`src/rtl/dma_channel_scheduler_if.sv`:
```
// Bus-side bundle of the DMA channel scheduler.
// master: scheduler drives HRQ/DACK/GRANT_CH/XFER_START/XFER_ABORT;
// slave: CPU and timing block drive HLDA/XFER_DONE/TC/EOP_N.
interface dma_channel_scheduler_if #(
  parameter int NUM_CH = 4,
  parameter int CH_W   = 2
);
  logic              HRQ;
  logic              HLDA;
  logic [NUM_CH-1:0] DACK;
  logic [CH_W-1:0]   GRANT_CH;
  logic              XFER_START;
  logic              XFER_ABORT;
  logic              XFER_DONE;
  logic              TC;
  logic              EOP_N;

  modport master (
    output HRQ,
    output DACK,
    output GRANT_CH,
    output XFER_START,
    output XFER_ABORT,
    input  HLDA,
    input  XFER_DONE,
    input  TC,
    input  EOP_N
  );

  modport slave (
    input  HRQ,
    input  DACK,
    input  GRANT_CH,
    input  XFER_START,
    input  XFER_ABORT,
    output HLDA,
    output XFER_DONE,
    output TC,
    output EOP_N
  );
endinterface

```
`src/rtl/dma_channel_scheduler.sv`:
```
// Request-side sequencer of the 4-channel DMA controller.
// Ports: CLK, RESET_N (async low); DREQ/MASK/ROTATE/MODE/CLR_TC in;
// TC_STATUS out; bus = HRQ/HLDA/DACK/GRANT_CH/XFER_* /TC/EOP_N.
module dma_channel_scheduler #(
  parameter int NUM_CH = 4,
  parameter int CH_W   = 2
) (
  input  logic                CLK,
  input  logic                RESET_N,
  input  logic [NUM_CH-1:0]   DREQ,
  input  logic [NUM_CH-1:0]   MASK,
  input  logic                ROTATE,
  input  logic [2*NUM_CH-1:0] MODE,
  input  logic [NUM_CH-1:0]   CLR_TC,
  output logic [NUM_CH-1:0]   TC_STATUS,
  dma_channel_scheduler_if.master bus
);

  typedef enum logic [2:0] {
    S_IDLE,
    S_REQ,
    S_GRANT,
    S_XFER,
    S_REL
  } state_t;

  state_t state_q, state_d;

  logic [CH_W-1:0]   grant_q, grant_d;
  logic [CH_W-1:0]   ptr_q, ptr_d;
  logic [NUM_CH-1:0] tcs_q, tcs_d;
  logic [NUM_CH-1:0] tc_set;
  logic [NUM_CH-1:0] ereq;
  logic              eop_q, eop_d;
  logic              abort_q, abort_d;

  logic [CH_W-1:0]   winner;
  logic [CH_W-1:0]   idx;
  logic              found;
  logic [1:0]        cur_mode;
  logic              is_block;
  logic              is_demand;
  logic              bus_act;

  assign ereq = DREQ & ~MASK & ~tcs_q;

  // Search order starts after the pointer when rotating;
  // index arithmetic wraps because NUM_CH is a power of two.
  always_comb begin
    winner = '0;
    found  = 1'b0;
    idx    = '0;
    for (int i = 0; i < NUM_CH; i++) begin
      idx = ROTATE ? ptr_q + CH_W'(1) + CH_W'(i)
                   : CH_W'(i);
      if (!found && ereq[idx]) begin
        winner = idx;
        found  = 1'b1;
      end
    end
  end

  // Mode 11 falls through to single behaviour.
  assign cur_mode  = MODE[{grant_q, 1'b0} +: 2];
  assign is_block  = (cur_mode == 2'b10);
  assign is_demand = (cur_mode == 2'b00);

  always_comb begin
    state_d = state_q;
    grant_d = grant_q;
    ptr_d   = ptr_q;
    tc_set  = '0;
    eop_d   = eop_q;
    abort_d = 1'b0;

    unique case (state_q)
      S_IDLE: begin
        if (|ereq) state_d = S_REQ;
      end
      S_REQ: begin
        if (bus.HLDA) begin
          if (|ereq) begin
            grant_d = winner;
            state_d = S_GRANT;
          end else begin
            state_d = S_REL;
          end
        end
      end
      S_GRANT: begin
        if (!bus.HLDA) begin
          abort_d = 1'b1;
          state_d = S_IDLE;
        end else begin
          state_d = S_XFER;
        end
      end
      S_XFER: begin
        if (!bus.HLDA) begin
          abort_d = 1'b1;
          state_d = S_IDLE;
        end else if (bus.XFER_DONE) begin
          if (bus.TC || eop_q) begin
            tc_set[grant_q] = 1'b1;
            state_d = S_REL;
          end else begin
            unique case (1'b1)
              is_block:
                state_d = S_GRANT;
              is_demand && DREQ[grant_q]:
                state_d = S_GRANT;
              default:
                state_d = S_REL;
            endcase
          end
          // Just-serviced channel drops to lowest priority.
          if (state_d == S_REL && ROTATE)
            ptr_d = grant_q;
        end
      end
      S_REL: begin
        if (!bus.HLDA) state_d = S_IDLE;
      end
      default: state_d = S_IDLE;
    endcase

    if ((state_q == S_GRANT || state_q == S_XFER)
        && !bus.EOP_N)
      eop_d = 1'b1;
    // EOP belongs to one transfer only; also drop it on abort.
    if (state_q == S_XFER && state_d != S_XFER)
      eop_d = 1'b0;
    if (state_d == S_IDLE)
      eop_d = 1'b0;
  end

  // Set beats clear on the same bit.
  assign tcs_d = (tcs_q & ~CLR_TC) | tc_set;

  always_ff @(posedge CLK or negedge RESET_N) begin
    if (!RESET_N) begin
      state_q <= S_IDLE;
      grant_q <= '0;
      ptr_q   <= CH_W'(NUM_CH - 1);
      tcs_q   <= '0;
      eop_q   <= 1'b0;
      abort_q <= 1'b0;
    end else begin
      state_q <= state_d;
      grant_q <= grant_d;
      ptr_q   <= ptr_d;
      tcs_q   <= tcs_d;
      eop_q   <= eop_d;
      abort_q <= abort_d;
    end
  end

  assign bus_act = (state_q == S_GRANT)
                || (state_q == S_XFER);

  assign bus.HRQ        = (state_q == S_REQ) || bus_act;
  assign bus.DACK       = bus_act ? (NUM_CH'(1) << grant_q)
                                  : '0;
  assign bus.GRANT_CH   = grant_q;
  assign bus.XFER_START = (state_q == S_GRANT);
  assign bus.XFER_ABORT = abort_q;
  assign TC_STATUS      = tcs_q;

endmodule

```
`src/flat_wrapper.sv`:
```
// flat-port wrapper written by rule: the top's interface ports become plain ports
module dma_channel_scheduler_flat 
#(
  parameter int NUM_CH = 4,
  parameter int CH_W   = 2
)
  (CLK, RESET_N, DREQ, MASK, ROTATE, MODE, CLR_TC, TC_STATUS, bus_HRQ, bus_DACK, bus_GRANT_CH, bus_XFER_START, bus_XFER_ABORT, bus_HLDA, bus_XFER_DONE, bus_TC, bus_EOP_N);
  dma_channel_scheduler_if #(.NUM_CH(NUM_CH), .CH_W(CH_W)) bus_i ();
  input  logic CLK;
  input  logic RESET_N;
  input  logic [NUM_CH-1:0] DREQ;
  input  logic [NUM_CH-1:0] MASK;
  input  logic ROTATE;
  input  logic [2*NUM_CH-1:0] MODE;
  input  logic [NUM_CH-1:0] CLR_TC;
  output logic [NUM_CH-1:0] TC_STATUS;
  output wire logic [$bits(bus_i.HRQ)-1:0] bus_HRQ;
  output wire logic [$bits(bus_i.DACK)-1:0] bus_DACK;
  output wire logic [$bits(bus_i.GRANT_CH)-1:0] bus_GRANT_CH;
  output wire logic [$bits(bus_i.XFER_START)-1:0] bus_XFER_START;
  output wire logic [$bits(bus_i.XFER_ABORT)-1:0] bus_XFER_ABORT;
  input wire logic [$bits(bus_i.HLDA)-1:0] bus_HLDA;
  input wire logic [$bits(bus_i.XFER_DONE)-1:0] bus_XFER_DONE;
  input wire logic [$bits(bus_i.TC)-1:0] bus_TC;
  input wire logic [$bits(bus_i.EOP_N)-1:0] bus_EOP_N;
  assign bus_HRQ = bus_i.HRQ;
  assign bus_DACK = bus_i.DACK;
  assign bus_GRANT_CH = bus_i.GRANT_CH;
  assign bus_XFER_START = bus_i.XFER_START;
  assign bus_XFER_ABORT = bus_i.XFER_ABORT;
  assign bus_i.HLDA = bus_HLDA;
  assign bus_i.XFER_DONE = bus_XFER_DONE;
  assign bus_i.TC = bus_TC;
  assign bus_i.EOP_N = bus_EOP_N;
  dma_channel_scheduler #(.NUM_CH(NUM_CH), .CH_W(CH_W)) u_core (.CLK(CLK), .RESET_N(RESET_N), .DREQ(DREQ), .MASK(MASK), .ROTATE(ROTATE), .MODE(MODE), .CLR_TC(CLR_TC), .TC_STATUS(TC_STATUS), .bus(bus_i));
endmodule
```
`config.mk`:
```
export PLATFORM = ihp-sg13g2
export DESIGN_NAME = dma_channel_scheduler_flat
export DESIGN_NICKNAME = d
export VERILOG_FILES = /design/src/rtl/dma_channel_scheduler_if.sv /design/src/rtl/dma_channel_scheduler.sv /design/src/flat_wrapper.sv
export SDC_FILE = /design/constraint.sdc
export NUM_CORES = 1
export LEC_CHECK = 0
export BUFFER_PORTS_ARGS = -buffer_cell sg13g2_buf_2
export CAP_MARGIN = 20
export CORE_AREA = 35 35 98 101
export CTS_CLUSTER_SIZE = 7
export DETAILED_ROUTE_END_ITERATION = 10
export DIE_AREA = 0 0 133 136
export GPL_TIMING_DRIVEN = 0
export PLACE_DENSITY = 0.72
export SYNTH_ARGS = -nofsm -noshare
export SYNTH_HDL_FRONTEND = slang
export SYNTH_SLANG_ARGS = --single-unit
```
`constraint.sdc`:
```
create_clock -name CLK -period 1.2 [get_ports CLK]
set_input_delay 0.12 -clock CLK [delete_from_list [all_inputs] [get_ports CLK]]
set_output_delay 0.12 -clock CLK [all_outputs]
set_load 0.02 [all_outputs]
```
`ihp-sg13g2_excerpts/config.mk`:
```
# From ihp-sg13g2/config.mk (excerpt)
# The design's config.mk overrides what is set with ?=.
export DONT_USE_CELLS += \
sg13g2_lgcp_1 \
sg13g2_sighold \
sg13g2_slgcp_1 \
sg13g2_dfrbp_2
export IO_PLACER_V ?= Metal2
export IO_PLACER_H ?= Metal3
export MIN_ROUTING_LAYER    ?= Metal2
export MAX_ROUTING_LAYER    ?= Metal5
```
`ihp-sg13g2_excerpts/tech.lef`:
```
# From ihp-sg13g2/lef/sg13g2_tech.lef (excerpt)
LAYER Metal1
  TYPE ROUTING ;
  DIRECTION HORIZONTAL ;
  PITCH 0.42 ;
  WIDTH 0.16 ;
END Metal1
LAYER Metal2
  TYPE ROUTING ;
  DIRECTION VERTICAL ;
  PITCH 0.48 ;
  WIDTH 0.20 ;
END Metal2
LAYER Metal3
  TYPE ROUTING ;
  DIRECTION HORIZONTAL ;
  PITCH 0.42 ;
  WIDTH 0.20 ;
END Metal3
LAYER Metal4
  TYPE ROUTING ;
  DIRECTION VERTICAL ;
  PITCH 0.48 ;
  WIDTH 0.20 ;
END Metal4
LAYER Metal5
  TYPE ROUTING ;
  DIRECTION HORIZONTAL ;
  PITCH 0.42 ;
  WIDTH 0.20 ;
END Metal5
# From ihp-sg13g2/lef/sg13g2_stdcell.lef (excerpt)
SITE CoreSite
  CLASS CORE ;
  SIZE 0.48 BY 3.78 ;
END CoreSite
```
`ihp-sg13g2_excerpts/setRC.tcl`:
```
# From ihp-sg13g2/setRC.tcl (excerpt)
# Resistance in kohm and capacitance in pF, per um of wire. Final timing uses extracted values instead.
set_layer_rc -layer Metal2 -resistance 2.53519E-03 -capacitance 1.69121E-04
set_layer_rc -layer Metal3 -resistance 1.54329E-03 -capacitance 1.82832E-04
set_layer_rc -layer Metal4 -resistance 6.31424E-04 -capacitance 1.66454E-04
set_layer_rc -layer Metal5 -resistance 6.84051E-04 -capacitance 8.57431E-05
set_wire_rc -signal -resistance 2.07259E-03 -capacitance 1.73072E-04
set_wire_rc -clock -resistance 2.48603E-03 -capacitance 1.44812E-04
```
`ihp-sg13g2_excerpts/cells.lib`:
```
/* An excerpt, not the whole library; the values are those that the flow read. Cells: for some kinds
   of gate, the type with the most instances after synthesis of the first run. It also covers part
   of the worst setup path after synthesis of the first run. Some of that path's arcs have their
   delay table, in full. Of an arc's conditions, only those that set its delay on the path are kept.
   Further tables are examples, with their first few index points only. Other cells, attributes and
   tables are omitted. */
/* ihp-sg13g2/lib/sg13g2_stdcell_typ_1p20V_25C.lib */
library (sg13g2_stdcell_typ_1p20V_25C) {
  delay_model : table_lookup;
  capacitive_load_unit (1,pf);
  leakage_power_unit : "1pW";
  time_unit : "1ns";
  voltage_unit : "1V";
  nom_temperature : 25;
  nom_voltage : 1.2;
  operating_conditions (sg13g2_stdcell_typ_1p20V_25C) {
    process : 1;
    temperature : 25;
    voltage : 1.2;
  }
  power_lut_template (POWER_7x7ds1) {
    variable_1 : input_transition_time;
    variable_2 : total_output_net_capacitance;
  }
  lu_table_template (TIMING_DELAY_7x7ds1) {
    variable_1 : input_net_transition;
    variable_2 : total_output_net_capacitance;
  }
  power_lut_template (passive_POWER_7x1ds1) {
    variable_1 : input_transition_time;
  }
  cell (sg13g2_dfrbpq_1) {
    area : 48.9888;
    cell_leakage_power : 510.516;
    pin (Q) {
      direction : "output";
      function : "IQ";
      max_capacitance : 0.3;
    }
    pin (CLK) {
      direction : "input";
      capacitance : 0.00276968;
      rise_capacitance : 0.00296935;
      fall_capacitance : 0.00253673;
      internal_power () {
        rise_power (passive_POWER_7x1ds1) {
          index_1 ("0.0186, 0.0966");
          values ( \
            "0.0110468, 0.0106605" \
          );
        }
      }
    }
    pin (D) {
      direction : "input";
      capacitance : 0.00141962;
      rise_capacitance : 0.00140953;
      fall_capacitance : 0.00142972;
    }
    pin (RESET_B) {
      direction : "input";
      capacitance : 0.00508666;
      rise_capacitance : 0.00509659;
      fall_capacitance : 0.00507838;
    }
    ff (IQ,IQN) {
      clear : "RESET_B'";
      clocked_on : "CLK";
      next_state : "D";
    }
  }
  cell (sg13g2_inv_2) {
    area : 7.2576;
    pin (Y) {
      direction : "output";
      function : "!(A)";
      max_capacitance : 0.6;
      timing () {
        related_pin : "A";
        timing_sense : negative_unate;
        timing_type : combinational;
        cell_rise (TIMING_DELAY_7x7ds1) {
          index_1 ("0.0186, 0.0966, 0.174, 0.3294, 0.6408, 1.263, 2.5074");
          index_2 ("0.001, 0.0468, 0.078, 0.1296, 0.216, 0.36, 0.6");
          values ( \
            "0.0178818, 0.0843021, 0.127549, 0.198992, 0.318416, 0.517816, 0.849262", \
            "0.0336635, 0.126716, 0.171697, 0.243441, 0.362913, 0.562381, 0.893961", \
            "0.0413265, 0.160105, 0.210484, 0.285225, 0.40538, 0.604393, 0.936297", \
            "0.0504743, 0.212087, 0.275556, 0.362528, 0.490817, 0.692684, 1.02415", \
            "0.0607632, 0.287058, 0.372857, 0.486796, 0.641531, 0.862875, 1.20346", \
            "0.0707555, 0.383972, 0.507, 0.661913, 0.86813, 1.14253, 1.5285", \
            "0.0768273, 0.504002, 0.678295, 0.903117, 1.18919, 1.56176, 2.05379" \
          );
        }
      }
    }
    pin (A) {
      direction : "input";
      capacitance : 0.00567488;
      rise_capacitance : 0.0057764;
      fall_capacitance : 0.00557335;
    }
  }
  cell (sg13g2_mux2_1) {
    area : 18.144;
    pin (X) {
      direction : "output";
      function : "(!S*A0)+(S*A1)";
      max_capacitance : 0.3;
      timing () {
        related_pin : "S";
        timing_sense : negative_unate;
        timing_type : combinational;
        when : "(A0 * !A1)";
        cell_fall (TIMING_DELAY_7x7ds1) {
          index_1 ("0.0186, 0.0966, 0.174, 0.3294, 0.6408, 1.263, 2.5074");
          index_2 ("0.001, 0.0234, 0.039, 0.0648, 0.108, 0.18, 0.3");
          values ( \
            "0.138607, 0.204684, 0.240811, 0.299048, 0.395457, 0.555442, 0.821987", \
            "0.171992, 0.237997, 0.274246, 0.332492, 0.428918, 0.58914, 0.855724", \
            "0.193266, 0.259153, 0.295551, 0.353757, 0.450214, 0.610351, 0.876965", \
            "0.223782, 0.289763, 0.326061, 0.384371, 0.480781, 0.640974, 0.90745", \
            "0.268417, 0.334422, 0.370815, 0.429111, 0.525507, 0.685743, 0.952196", \
            "0.330238, 0.396961, 0.433315, 0.491585, 0.588106, 0.748273, 1.01484", \
            "0.412935, 0.481315, 0.517845, 0.576458, 0.672935, 0.833431, 1.0999" \
          );
        }
      }
    }
    pin (A0) {
      direction : "input";
      capacitance : 0.00278055;
      rise_capacitance : 0.00282301;
      fall_capacitance : 0.00273808;
    }
    pin (A1) {
      direction : "input";
      capacitance : 0.00288461;
      rise_capacitance : 0.0029269;
      fall_capacitance : 0.00284232;
    }
    pin (S) {
      direction : "input";
      capacitance : 0.00505031;
      rise_capacitance : 0.00509659;
      fall_capacitance : 0.00500403;
    }
  }
  cell (sg13g2_nand2_1) {
    area : 7.2576;
    cell_leakage_power : 81.2456;
    pin (Y) {
      direction : "output";
      function : "!(A*B)";
      max_capacitance : 0.3;
    }
    pin (A) {
      direction : "input";
      capacitance : 0.00288593;
      rise_capacitance : 0.00292764;
      fall_capacitance : 0.00284422;
    }
    pin (B) {
      direction : "input";
      capacitance : 0.00297812;
      rise_capacitance : 0.00309603;
      fall_capacitance : 0.0028602;
    }
  }
  cell (sg13g2_nor2_1) {
    area : 7.2576;
    cell_leakage_power : 82.9235;
    pin (Y) {
      direction : "output";
      function : "!(A+B)";
      max_capacitance : 0.3;
    }
    pin (A) {
      direction : "input";
      capacitance : 0.00304068;
      rise_capacitance : 0.00301218;
      fall_capacitance : 0.00306918;
    }
    pin (B) {
      direction : "input";
      capacitance : 0.00291906;
      rise_capacitance : 0.00299277;
      fall_capacitance : 0.00284534;
    }
  }
  cell (sg13g2_o21ai_1) {
    area : 9.072;
    cell_leakage_power : 126.64;
    pin (Y) {
      direction : "output";
      function : "!((A1+A2)*B1)";
      max_capacitance : 0.3;
      internal_power () {
        related_pin : "B1";
        rise_power (POWER_7x7ds1) {
          index_1 ("0.0186, 0.0966, 0.174");
          index_2 ("0.001, 0.0234, 0.039");
          values ( \
            "0.00172614, 0.00224959, 0.00224182", \
            "0.00156982, 0.00200902, 0.00204874", \
            "0.00172095, 0.00186158, 0.00200056" \
          );
        }
      }
    }
    pin (A1) {
      direction : "input";
      capacitance : 0.00337155;
      rise_capacitance : 0.00346418;
      fall_capacitance : 0.00327892;
    }
    pin (A2) {
      direction : "input";
      capacitance : 0.0033406;
      rise_capacitance : 0.00352754;
      fall_capacitance : 0.00315366;
    }
    pin (B1) {
      direction : "input";
      capacitance : 0.00320963;
      rise_capacitance : 0.00329962;
      fall_capacitance : 0.00311964;
    }
  }
}
```
* After elaboration in Yosys (flattened, before gate mapping) *
Cells that the tools add are included.

word-level totals
  output and inout bits = 13
  register bits after elaboration = 13
  bits of input ports = 27
  word-level logic and storage cells = 102

operators by class
  muxes and demuxes = 46
  equality and inequality tests = 7
  add/subtract/negate cells = 4
  reductions and logical operators = 24
  $lt $le $gt $ge = 6
  shift operators = 2
  bitwise gates (word level) = 7

operators by type and width
  cell                 number
  $mux 3               11
  $mux 4               5
  $mux 2               9
  $lt 2x3->1 const B   5
  $pmux 3 s5           1
  $mux 1               14
  $and 4x4->4          3
  $not 4->4            3
  $bmux 1 s2           5
  $logic_and 1x1->1    8
  $shiftx 8x4->2       1
  $eq 3x2->1 const B   2
  $eq 3x3->1 const B   2
  $logic_not 3->1      2
  $add 2x1->2 const B  2
  $add 2x2->2 const B  2
  $logic_not 1->1      4
  $or 4x4->4           1
  $reduce_and 4->1     1
  $reduce_or 2->1      2
  $reduce_or 4->1      1
  $shl 1x2->4 const A  1
  $eq 3x1->1 const B   1
  $logic_or 1x1->1     3
  7 further kinds      7

* Logic depth before layout (Yosys ltp) *
Gate-level depths: netlist of the first run.

  depth after elaboration = 16
  mapped depth = 6
  mapped depth without buffers = 6

* Worst setup path before layout of the first run *
OpenSTA, ideal clock, no wires.

  path type = flip-flop to flip-flop
  from = register u_core.grant_q[1], in the netlist u_core.bus.GRANT_CH[1]
  to = register u_core.ptr_q[1]
  buffers on the path = 0
  data arrival time = 884 ps
  library setup time = 122 ps
  stages on the path, launching flop included = 6
  setup slack = 194 ps
  clock period less this slack = 1006 ps
  data required time = 1078 ps
  path through = dfrbpq_1 > inv_2 > mux4_1 > nor3_2 > nand3b_1 > mux2_1

on the way
  longest elaborated chain between the ends = 12
  elaborated cells between the ends (all ways) = 15
  classes of those cells = 2 x eq/ne; 1 x shift; 7 x mux; 5 x reduce/logical

RTL lines
  element                                       line                                                       RTL
  start, declared                               dma_channel_scheduler.sv:29                                logic [CH_W-1:0] grant_q, grant_d;
  start signal, assigned                        dma_channel_scheduler.sv:150                               grant_q <= grant_d;
  $shiftx 8x4->2 or $bmux 1 s2 (tied branches)  dma_channel_scheduler.sv:64, dma_channel_scheduler.sv:110
  $logic_not 2->1 or $mux 1 (tied branches)     dma_channel_scheduler.sv:66, dma_channel_scheduler.sv:110
  $logic_and 1x1->1                             dma_channel_scheduler.sv:110                               is_demand && DREQ[grant_q]:
  $reduce_or 2->1 (no line)                     -
  $mux 3                                        dma_channel_scheduler.sv:107                               unique case (1'b1)
  $mux 3                                        dma_channel_scheduler.sv:103                               if (bus.TC || eop_q) begin
  $mux 3                                        dma_channel_scheduler.sv:102                               end else if (bus.XFER_DONE) begin
  $mux 3                                        dma_channel_scheduler.sv:99                                if (!bus.HLDA) begin
  $mux 3                                        dma_channel_scheduler.sv:76                                unique case (state_q)
  $eq 3x3->1                                    dma_channel_scheduler.sv:117                               if (state_d == S_REL && ROTATE)
  $logic_and 1x1->1                             dma_channel_scheduler.sv:117
  $reduce_and 4->1 (no line)                    -
  end signal, assigned                          dma_channel_scheduler.sv:144                               ptr_q <= CH_W'(NUM_CH - 1);
  end signal, assigned                          dma_channel_scheduler.sv:151                               ptr_q <= ptr_d;
  end, declared                                 dma_channel_scheduler.sv:30                                logic [CH_W-1:0] ptr_q, ptr_d;

Parallel ways exist; a longest one is shown, timed or not. The select of a mux whose other input is x is not followed.
A chain may end at the register's enable or synchronous reset.

* Worst setup path in the final report of the first run *
Same ends and word-level chain as after synthesis.

* The excerpt's cells in the synthesized netlist of the first run *
cells by type
  cell              number  area (um^2)
  o21ai_1           17      154.2
  dfrbpq_1          13      636.9
  nand2_1           12      87.1
  nor2_1            11      79.8
  mux2_1            5       90.7
  inv_2             1       7.3
  other types (21)  68      689.4
  all cells         127     1745.3

* Worst setup path after synthesis of the first run, arc by arc *
OpenSTA, ideal clock, no wires.

start of the path
  path type = flip-flop to flip-flop
  launch clock arrival = 0.0000 ns

arcs
  cell      timing arc  edges         input slew (ns)  fanout  output load (pF)  cell delay (ns)  output arrival (ns)
  dfrbpq_1  CLK -> Q    rise -> fall  0.0000           5       0.0340            0.2236           0.2236
  inv_2     A -> Y      fall -> rise  0.1102           4       0.0185            0.0723           0.2959
  mux4_1    S0 -> X     rise -> fall  0.0597           1       0.0054            0.2316           0.5275
  nor3_2    C -> Y      fall -> rise  0.0459           3       0.0080            0.0864           0.6139
  nand3b_1  A_N -> Y    rise -> rise  0.0897           2       0.0102            0.1121           0.7260
  mux2_1    S -> X      rise -> fall  0.0608           1       0.0014            0.1579           0.8839

at the end point
  data arrival time = 0.8839 ns
  data required time = 1.0780 ns
  setup slack = 0.1941 ns

==> reports/results.ini, run 1 <==
[route]
highest_layer=Metal5
vias_per_cell=5.802
postRouteAntennaNets=0
wl_um=4592
drc=0
detail_route.first_pass.iterations=4
wl_metal4_um=49
num_vias=998
wl_per_cell_um=26.70
drt-metal2-wl_um=2189
drtIter0Drc=83
wl_metal3_um=2336

[job]
maxCapViolations=0

[yosys]
syn_avg_cell_area_sq_um=13.74
yosys-top-cells-area=dfrbpq_1, o21ai_1, nand2b_1
synthesis.area_sq_um=1745
yosysWarnings=1
syn_nets=154
yosysSeqAreaShare_pct=36.49
synth_top_area_cell=dfrbpq_1
synth_cell_types=27
synth_top_cell_area_share_pct=36.49
syn_inst=127
synth-seq-cells=13

[cts]
clk_path_buf_depth=2
clkSlewWorstSetupHoldPaths_ns=0.07
cts_hold_buf=0
cts-buffers-inserted=3
cts_setup_buffers=0
cts_resized=0
h-tree-depth=1
cts_tree=built
root_buffer=buf_2
cts_sinks=13
clock_latency_ns=0.17

[critical_path]
crit_buf_inv=1
max_stage_delay_ns=0.25
path_class=register to register
path_delay_family=multiplexers
r2r_slack_ns=0.13
cp.arrival_ns=1.13
path_cells=inv_2 -> mux4_1 -> nor3_2 -> nand3b_1 -> mux2_1
worstRegToRegCells=5
worstSetupStartpointType=register
cp_max_fo=5
cp_slowest_cell=mux4_1
required_ns=1.26
r2r_end=u_core.ptr_q[1]
reg2reg_from=u_core.bus.GRANT_CH[1]
cp-end-kind=register

[global_route]
antenna_found_initial=0
globalRouteOverflowTotal=0
gr-usage-all-layers_pct=3.288
grt_first_pass_wirelength_um=6516
grt_max_degree=9
grt_pass1_vias=978

[floorplanning]
coreArea_sq_um=3803
die_h_um=136
io-pin-count=40
taps=0
row_count=16
start_util_pct=45.90
die_w_um=133
die-area_sq_um=18090

[power]
powerDensity_nw_per_um2=757.7
power_frac_seq_pct=52.7
p_comb_share_pct=38.8
p_int_mw=1.105
swShare_pct=32.06
irDropWorstVdd_mv=4.281
p_switching_mw=0.5214
clkPwrFrac_pct=8.4
p_leak_nw=111.4

[outcome]
status=finished clean

[sta]
final-setup-viol-count=0
max-slew-margin-rel_pct=90.56
drv_slew=0
finalHoldViolCount=0
worst_pin_slew_ns=0.2366
fin_tns_setup_ns=0
post-route-min-period_ns=1.069
rsz0062_at_grt=false
fin_crit_sh_pct=89.05
max_freq_mhz=935.8
drv_fanout=0
skew_ns=0.006274

[final_layout]
fin_area_sq_um=2146
multi_input_area_sq_um=1047
n_fill_cell=235
seqCellArea_sq_um=636.9
areaGrowthSynthToFinish_pct=22.97
diodes=0
layout.cells.non_filler=172
fin_nets=200
drive_above_1_share_pct=30.81

[placement]
portBuffers=39
placed_area_sq_um=2114
hpwlAfterDp_um=4063
place.gp.congestion=0.5344
dpl.cell_count=168

[min_path]
hold_start=bus_HLDA
min_delay_path_depth=2
worst_hold_path_type=input pin to register
hold_end=u_core.bus.XFER_ABORT

-- cells in the final DEF (no fill, tap or decap), types with 5 or more instances in the layout --
| cell type | count |
|---|---|
| inv_1 | 11 |
| nand2b_1 | 11 |
| mux2_1 | 5 |
| o21ai_1 | 17 |
| nor2b_1 | 5 |
| nor3_1 | 7 |
| dfrbpq_1 | 13 |
| buf_2 | 42 |
| nand2_1 | 12 |
| nor2_1 | 11 |
-- stage by stage --
stage	utilization [%]	hold slack [ns]	setup WS, ns	power [mW]
after floorplan	-	0.1759	0.1941	1.287
after global placement	55.20	0.2664	0.1466	1.495
after detailed placement	55.58	0.2741	0.1369	1.509
after CTS	56.44	0.09326	0.1228	1.639
after global routing	56.44	0.07657	0.05480	1.720
final	56.44	0.09731	0.1314	1.626
-- cell usage after synthesis (all sizes together) --
master and instances:
a21o 1, a21oi 4, a221oi 2, a22oi 3, and2 5, dfrbpq 13
inv 11, mux2 5, mux4 1, nand2 12, nand2b 12, nand3 3
nand3b 1, nand4 1, nor2 13, nor2b 8, nor3 9, nor4 4
o21ai 17, or2 2
-- layer usage --
layer | GRT usage [%] | vias to the layer above
Metal4 | 0 | 4
Metal2 | 6.973 | 438
Metal1 | - | 538
Metal5 | 0 | -
Metal3 | 6.234 | 18
-- flip-flops by register name (all words and copies together), names as in the netlist --
signal,flops
u_core.bus.XFER_ABORT,1
u_core.bus.GRANT_CH,2
u_core.ptr_q,2
u_core.state_q,3
u_core.TC_STATUS,4
u_core.eop_q,1
-- area by class of cell --
type	count	share of cell area [%]
inverters	11	2.874
flip-flops and latches	13	29.67
multi-input cells	103	48.77
clock buffers	3	1.268
clock inverters	1	0.2536
repair buffers	41	17.16
-- power groups by stage --
stage,combinational [mW],sequential [mW],clock [mW]
floorplan,0.420,0.867,0
global placement,0.623,0.871,0
detailed placement,0.637,0.871,0
CTS,0.639,0.859,0.141
global route,0.691,0.873,0.156
finish,0.632,0.857,0.137
-- logic make-up after synthesis --
group	count (synthesis)	share of synthesized area, %
compound gates	27	15.17
simple gates	70	37.42
mux	6	7.381
buf+inv	11	3.535
flops	13	36.49
-- worst max path at each step --
stage                                 startpoint                endpoint  slack (ns)  cells past startpoint
final                     u_core.bus.GRANT_CH[1]         u_core.ptr_q[1]        0.13                      5
after global routing             u_core.ptr_q[0]  u_core.bus.GRANT_CH[1]        0.05                      6
after CTS                 u_core.bus.GRANT_CH[1]         u_core.ptr_q[1]        0.12                      5
after detailed placement  u_core.bus.GRANT_CH[1]         u_core.ptr_q[1]        0.14                      5
after global placement    u_core.bus.GRANT_CH[1]         u_core.ptr_q[1]        0.15                      5
after floorplan           u_core.bus.GRANT_CH[1]         u_core.ptr_q[1]        0.19                      5
Power figures use the tool's default switching activity.
==> run 2: changes to the inputs <==
--- a/config.mk
+++ b/config.mk
@@ -7,12 +7,14 @@
 export LEC_CHECK = 0
 export BUFFER_PORTS_ARGS = -buffer_cell sg13g2_buf_2
 export CAP_MARGIN = 20
-export CORE_AREA = 35 35 98 101
+export CELL_PAD_IN_SITES_DETAIL_PLACEMENT = 1
+export CELL_PAD_IN_SITES_GLOBAL_PLACEMENT = 1
+export CORE_MARGIN = 35
+export CORE_UTILIZATION = 37
 export CTS_CLUSTER_SIZE = 7
 export DETAILED_ROUTE_END_ITERATION = 10
-export DIE_AREA = 0 0 133 136
 export GPL_TIMING_DRIVEN = 0
-export PLACE_DENSITY = 0.72
+export PLACE_DENSITY_LB_ADDON = 0.1
 export SYNTH_ARGS = -nofsm -noshare
 export SYNTH_HDL_FRONTEND = slang
 export SYNTH_SLANG_ARGS = --single-unit
==> reports/results.ini, run 2 (synthesized netlist as in run 1, its figures left out) <==
[outcome]
status=finished clean

[cts]
cts-buffers-inserted=3
cts_setup_buffers=0
cts_resized=0
h-tree-depth=1
cts_hold_buf=0
clkSlewWorstSetupHoldPaths_ns=0.08
clock_latency_ns=0.17
root_buffer=buf_2
clk_path_buf_depth=2
cts_sinks=13
cts_tree=built

[sta]
max-slew-margin-rel_pct=89.53
fin_tns_setup_ns=0
rsz0062_at_grt=false
max_freq_mhz=903.0
fin_crit_sh_pct=92.29
skew_ns=0.004942
drv_slew=0
drv_fanout=0
final-setup-viol-count=0
post-route-min-period_ns=1.107
finalHoldViolCount=0
worst_pin_slew_ns=0.2625

[final_layout]
final_common_cell=buf_2
largest_register_ffs=4
diodes=0
fin_nets=200
layout_common_cells=buf_2, o21ai_1, dfrbpq_1, nand2_1
drive_above_1_share_pct=30.81
n_fill_cell=345
areaGrowthSynthToFinish_pct=22.97

[critical_path]
cp-end-kind=register
path_cells=nor2b_2 -> and2_2 -> nor4_2 -> a21oi_1 -> nand2b_1 -> nand2_1
cp_max_fo=5
max_stage_delay_ns=0.26
r2r_slack_ns=0.09
cp.arrival_ns=1.16
crit_buf_inv=0
path_class=register to register
cp_slowest_cell=nor4_2
path_delay_family=simple AND/OR/NAND/NOR gates
r2r_end=u_core.state_q[2]
worstRegToRegCells=6
reg2reg_from=u_core.TC_STATUS[2]
worstSetupStartpointType=register
required_ns=1.26

[route]
drc=0
wl_per_cell_um=29.34
detail_route.first_pass.iterations=4
vias_per_cell=5.698
wl_um=5046
num_vias=980
drtIter0Drc=84
postRouteAntennaNets=0

[min_path]
hold_start=bus_HLDA
hold_end=u_core.bus.XFER_ABORT
min_delay_path_depth=2
worst_hold_path_type=input pin to register

[floorplanning]
start_util_pct=39.57
row_count=17
die_h_um=138.7
die-area_sq_um=19230
io-pin-count=40
coreArea_sq_um=4411
die_w_um=138.7
taps=0

[power]
clkPwrFrac_pct=8.6
power_mw=1.645
p_comb_share_pct=39.1
swShare_pct=32.83
power_frac_seq_pct=52.3
p_int_mw=1.105
irDropWorstVdd_mv=7.056
p_leak_nw=130.8
p_switching_mw=0.5399
powerDensity_nw_per_um2=766.2

[global_route]
grt_use_metal4_pct=0
globalRouteOverflowTotal=0
grt.busiest_layer=Metal2
grt_pass1_vias=1097
grt_max_degree=9
grt_first_pass_wirelength_um=7430
antenna_found_initial=0
gr-usage-all-layers_pct=3.444
metal2_usage_pct=7.491
global_route.usage.metal3_pct=6.373

[placement]
hpwlAfterDp_um=4408
portBuffers=39
place.gp.congestion=0.5224

[job]
maxCapViolations=0

-- run 2: cell counts in the layout (fill, tap and decap cells not counted) --
No cell type changed its count.
-- run 2: power groups by stage --
stage	registers [mW]	logic [mW]	clock network (mW)
floorplan	0.867	0.420	0
global placement	0.878	0.630	0
detailed placement	0.879	0.649	0
CTS	0.866	0.651	0.143
global route	0.877	0.704	0.157
finish	0.860	0.643	0.141
-- run 2: how the worst max path moves through the flow --
stage	cells past startpoint	slack [ns]	from	end
global route	6	0.006	u_core.TC_STATUS[2]	u_core.state_q[2]
finish	6	0.09	u_core.TC_STATUS[2]	u_core.state_q[2]
floorplan	5	0.19	u_core.bus.GRANT_CH[1]	u_core.ptr_q[1]
CTS	6	0.09	u_core.TC_STATUS[3]	u_core.state_q[2]
global placement	5	0.14	u_core.bus.GRANT_CH[1]	u_core.ptr_q[1]
detailed placement	5	0.12	u_core.bus.GRANT_CH[1]	u_core.ptr_q[0]
-- run 2: worst register-to-register path, stage delays in order (launching register included) --
cell and delay, ns:
dfrbpq_1 0.24, nor2b_2 0.07, and2_2 0.12, nor4_2 0.26
a21oi_1 0.12, nand2b_1 0.11, nand2_1 0.05
-- run 2: area by class of cell --
class	count	area (sq um)	share of cell area (%)
multi-input combinational	103	1047	48.77
sequential	13	636.9	29.67
timing repair buffer	41	368.3	17.16
inverter	11	61.69	2.874
clock buffer	3	27.22	1.268
clock inverter	1	5.443	0.2536
-- run 2: metal layers --
metal	share of wire (%)	routed length [um]
Metal5	0	0
Metal4	0.85	43
Metal3	48	2443
Metal2	51	2559
-- run 2: per-stage QoR --
step | cell area, sq um | hold WS, ns | std cells | worst slack (ns) | utilization, %
floorplan | 1745 | 0.1759 | 127 | 0.1941 | -
detailed placement | 2114 | 0.2761 | 168 | 0.1215 | 47.92
global placement | 2099 | 0.2686 | 166 | 0.1439 | 47.59
CTS | 2146 | 0.08401 | 172 | 0.09007 | 48.66
finish | 2146 | 0.08821 | 172 | 0.09257 | 48.66
global route | 2146 | 0.07623 | 172 | 0.006051 | 48.66
==> run 3: changes to the inputs <==
--- a/config.mk
+++ b/config.mk
@@ -10,11 +10,12 @@
 export CELL_PAD_IN_SITES_DETAIL_PLACEMENT = 1
 export CELL_PAD_IN_SITES_GLOBAL_PLACEMENT = 1
 export CORE_MARGIN = 35
-export CORE_UTILIZATION = 37
+export CORE_UTILIZATION = 34
 export CTS_CLUSTER_SIZE = 7
 export DETAILED_ROUTE_END_ITERATION = 10
 export GPL_TIMING_DRIVEN = 0
 export PLACE_DENSITY_LB_ADDON = 0.1
+export RECOVER_POWER = 100
 export SYNTH_ARGS = -nofsm -noshare
 export SYNTH_HDL_FRONTEND = slang
 export SYNTH_SLANG_ARGS = --single-unit
==> constraint.sdc (replaced) <==
create_clock -name CLK -period 0.91 [get_ports CLK]
set_input_delay 0.091 -clock CLK [delete_from_list [all_inputs] [get_ports CLK]]
set_output_delay 0.091 -clock CLK [all_outputs]
set_load 0.02 [all_outputs]
==> reports/results.ini, run 3 (synthesized netlist as in run 1, its figures left out) <==
[outcome]
status=finished with violations
violations=setup timing

[final_layout]
layout_common_cells=buf_2, buf_1, o21ai_1, inv_1, nand2b_1
n_fill_cell=364
fin_nets=226
largest_register_ffs=4
diodes=0
post-route-util_pct=51.16
seqCellArea_sq_um=651.4
fin_area_sq_um=2489
final_common_cell=buf_2
areaGrowthSynthToFinish_pct=42.62
drive_above_1_share_pct=40.40
multi_input_area_sq_um=1119

[critical_path]
cp_max_fo=4
cp.arrival_ns=1.10
reg2reg_from=u_core.TC_STATUS[1]
startpoint=u_core.TC_STATUS[1]
cp-end-kind=register
r2r_slack_ns=-0.13
required_ns=0.97
worstSetupStartpointType=register
path_class=register to register

[sta]
worst_pin_slew_ns=0.2457
finalHoldViolCount=0
fin_crit_sh_pct=114.4
max_freq_mhz=960.3
max-slew-margin-rel_pct=90.20
drv_slew=0
fin_ws_ns=-0.1314
skew_ns=0.005260
post-route-min-period_ns=1.041
rsz0062_at_grt=true
fin_tns_setup_ns=-0.7127
final-setup-viol-count=9
drv_fanout=0

[route]
wl_metal3_um=2274
wl_metal4_um=55
num_vias=1140
drtIter0Drc=43
wl_per_cell_um=29.55
vias_per_cell=5.758
drt-metal2-wl_um=3521
wl_um=5851
drc=0
detail_route.first_pass.iterations=4
postRouteAntennaNets=0

[global_route]
globalRouteOverflowTotal=0
grt_first_pass_wirelength_um=8388
antenna_found_initial=0
gr-usage-all-layers_pct=3.769
grt_pass1_vias=1186
grt_max_degree=9

[floorplanning]
io-pin-count=40
coreArea_sq_um=4866
die_w_um=141.7
row_count=18
start_util_pct=35.87
taps=0
die_h_um=141.7
die-area_sq_um=20060

[min_path]
worst_hold_path_type=input pin to register
hold_start=bus_HLDA

[cts]
clock_latency_ns=0.17
cts_hold_buf=0
cts_sinks=13
root_buffer=buf_4
clkSlewWorstSetupHoldPaths_ns=0.05
h-tree-depth=1
clk_path_buf_depth=2
cts-buffers-inserted=3
cts_tree=built

[placement]
hpwlAfterDp_um=4565
place.gp.congestion=0.5000
portBuffers=39
placed_area_sq_um=2125
place_ws_ns=-0.1601

[power]
irDropWorstVdd_mv=12.03
p_leak_nw=141.9
powerDensity_nw_per_um2=1018

[job]
maxCapViolations=0

run 3: report_power, final:
| part | internal, mW | total [mW] | switching [mW] |
|---|---|---|---|
| combinational | 0.566 | 1.13 | 0.565 |
| sequential | 1.02 | 1.16 | 0.145 |
| clock | 0.125 | 0.244 | 0.119 |
| total | 1.71 | 2.54 | 0.828 |
run 3: layout make-up:
class                   count  area share (%)
multi-input cells         103           44.97
repair buffers             67           24.27
inverters                  11           2.624
clock buffers               3           1.749
flip-flops and latches     13           26.17
clock inverters             1          0.2187
run 3: timing repair:
| item | 4_1_cts | 5_1_grt |
|---|---|---|
| setup buffers | 27 | 2 |
| gates resized for setup | 14 | 14 |
| pin swaps | 12 | 6 |
| setup endpoints to repair | 17 | 17 |
run 3: critical path: stages (launching register included):
cell and delay (ns):
dfrbpq_2 0.19, nand2b_2 0.14, nor2_2 0.12, buf_2 0.12, nor3_2 0.04, o21ai_1 0.06, nand3_1 0.12, mux2_1 0.14
run 3: layer usage:
layer	vias up	share of wire (%)	track usage (%)
Metal1	595	-	-
Metal2	535	60	10.50
Metal3	10	39	5.169
Metal4	0	0.94	0
Metal5	-	0	0
run 3: worst paths after layout:
check	to	cells after the start
setup reg to reg	u_core.bus.GRANT_CH[1]	7
max in group asynchronous	u_core.ptr_q[0]	2
hold / removal	u_core.bus.XFER_ABORT	2
setup / recovery	u_core.bus.GRANT_CH[1]	7
min in group asynchronous	u_core.eop_q	2
hold reg to reg	u_core.eop_q	2
run 3: metrics by stage:
step | power (mW) | instances | hold WS, ns
after global placement | 2.008 | 166 | 0.2386
after floorplan | 1.710 | 127 | 0.1469
after global routing | 2.671 | 198 | 0.05496
final | 2.535 | 198 | 0.05865
after detailed placement | 2.034 | 168 | 0.2459
after CTS | 2.448 | 198 | 0.05551
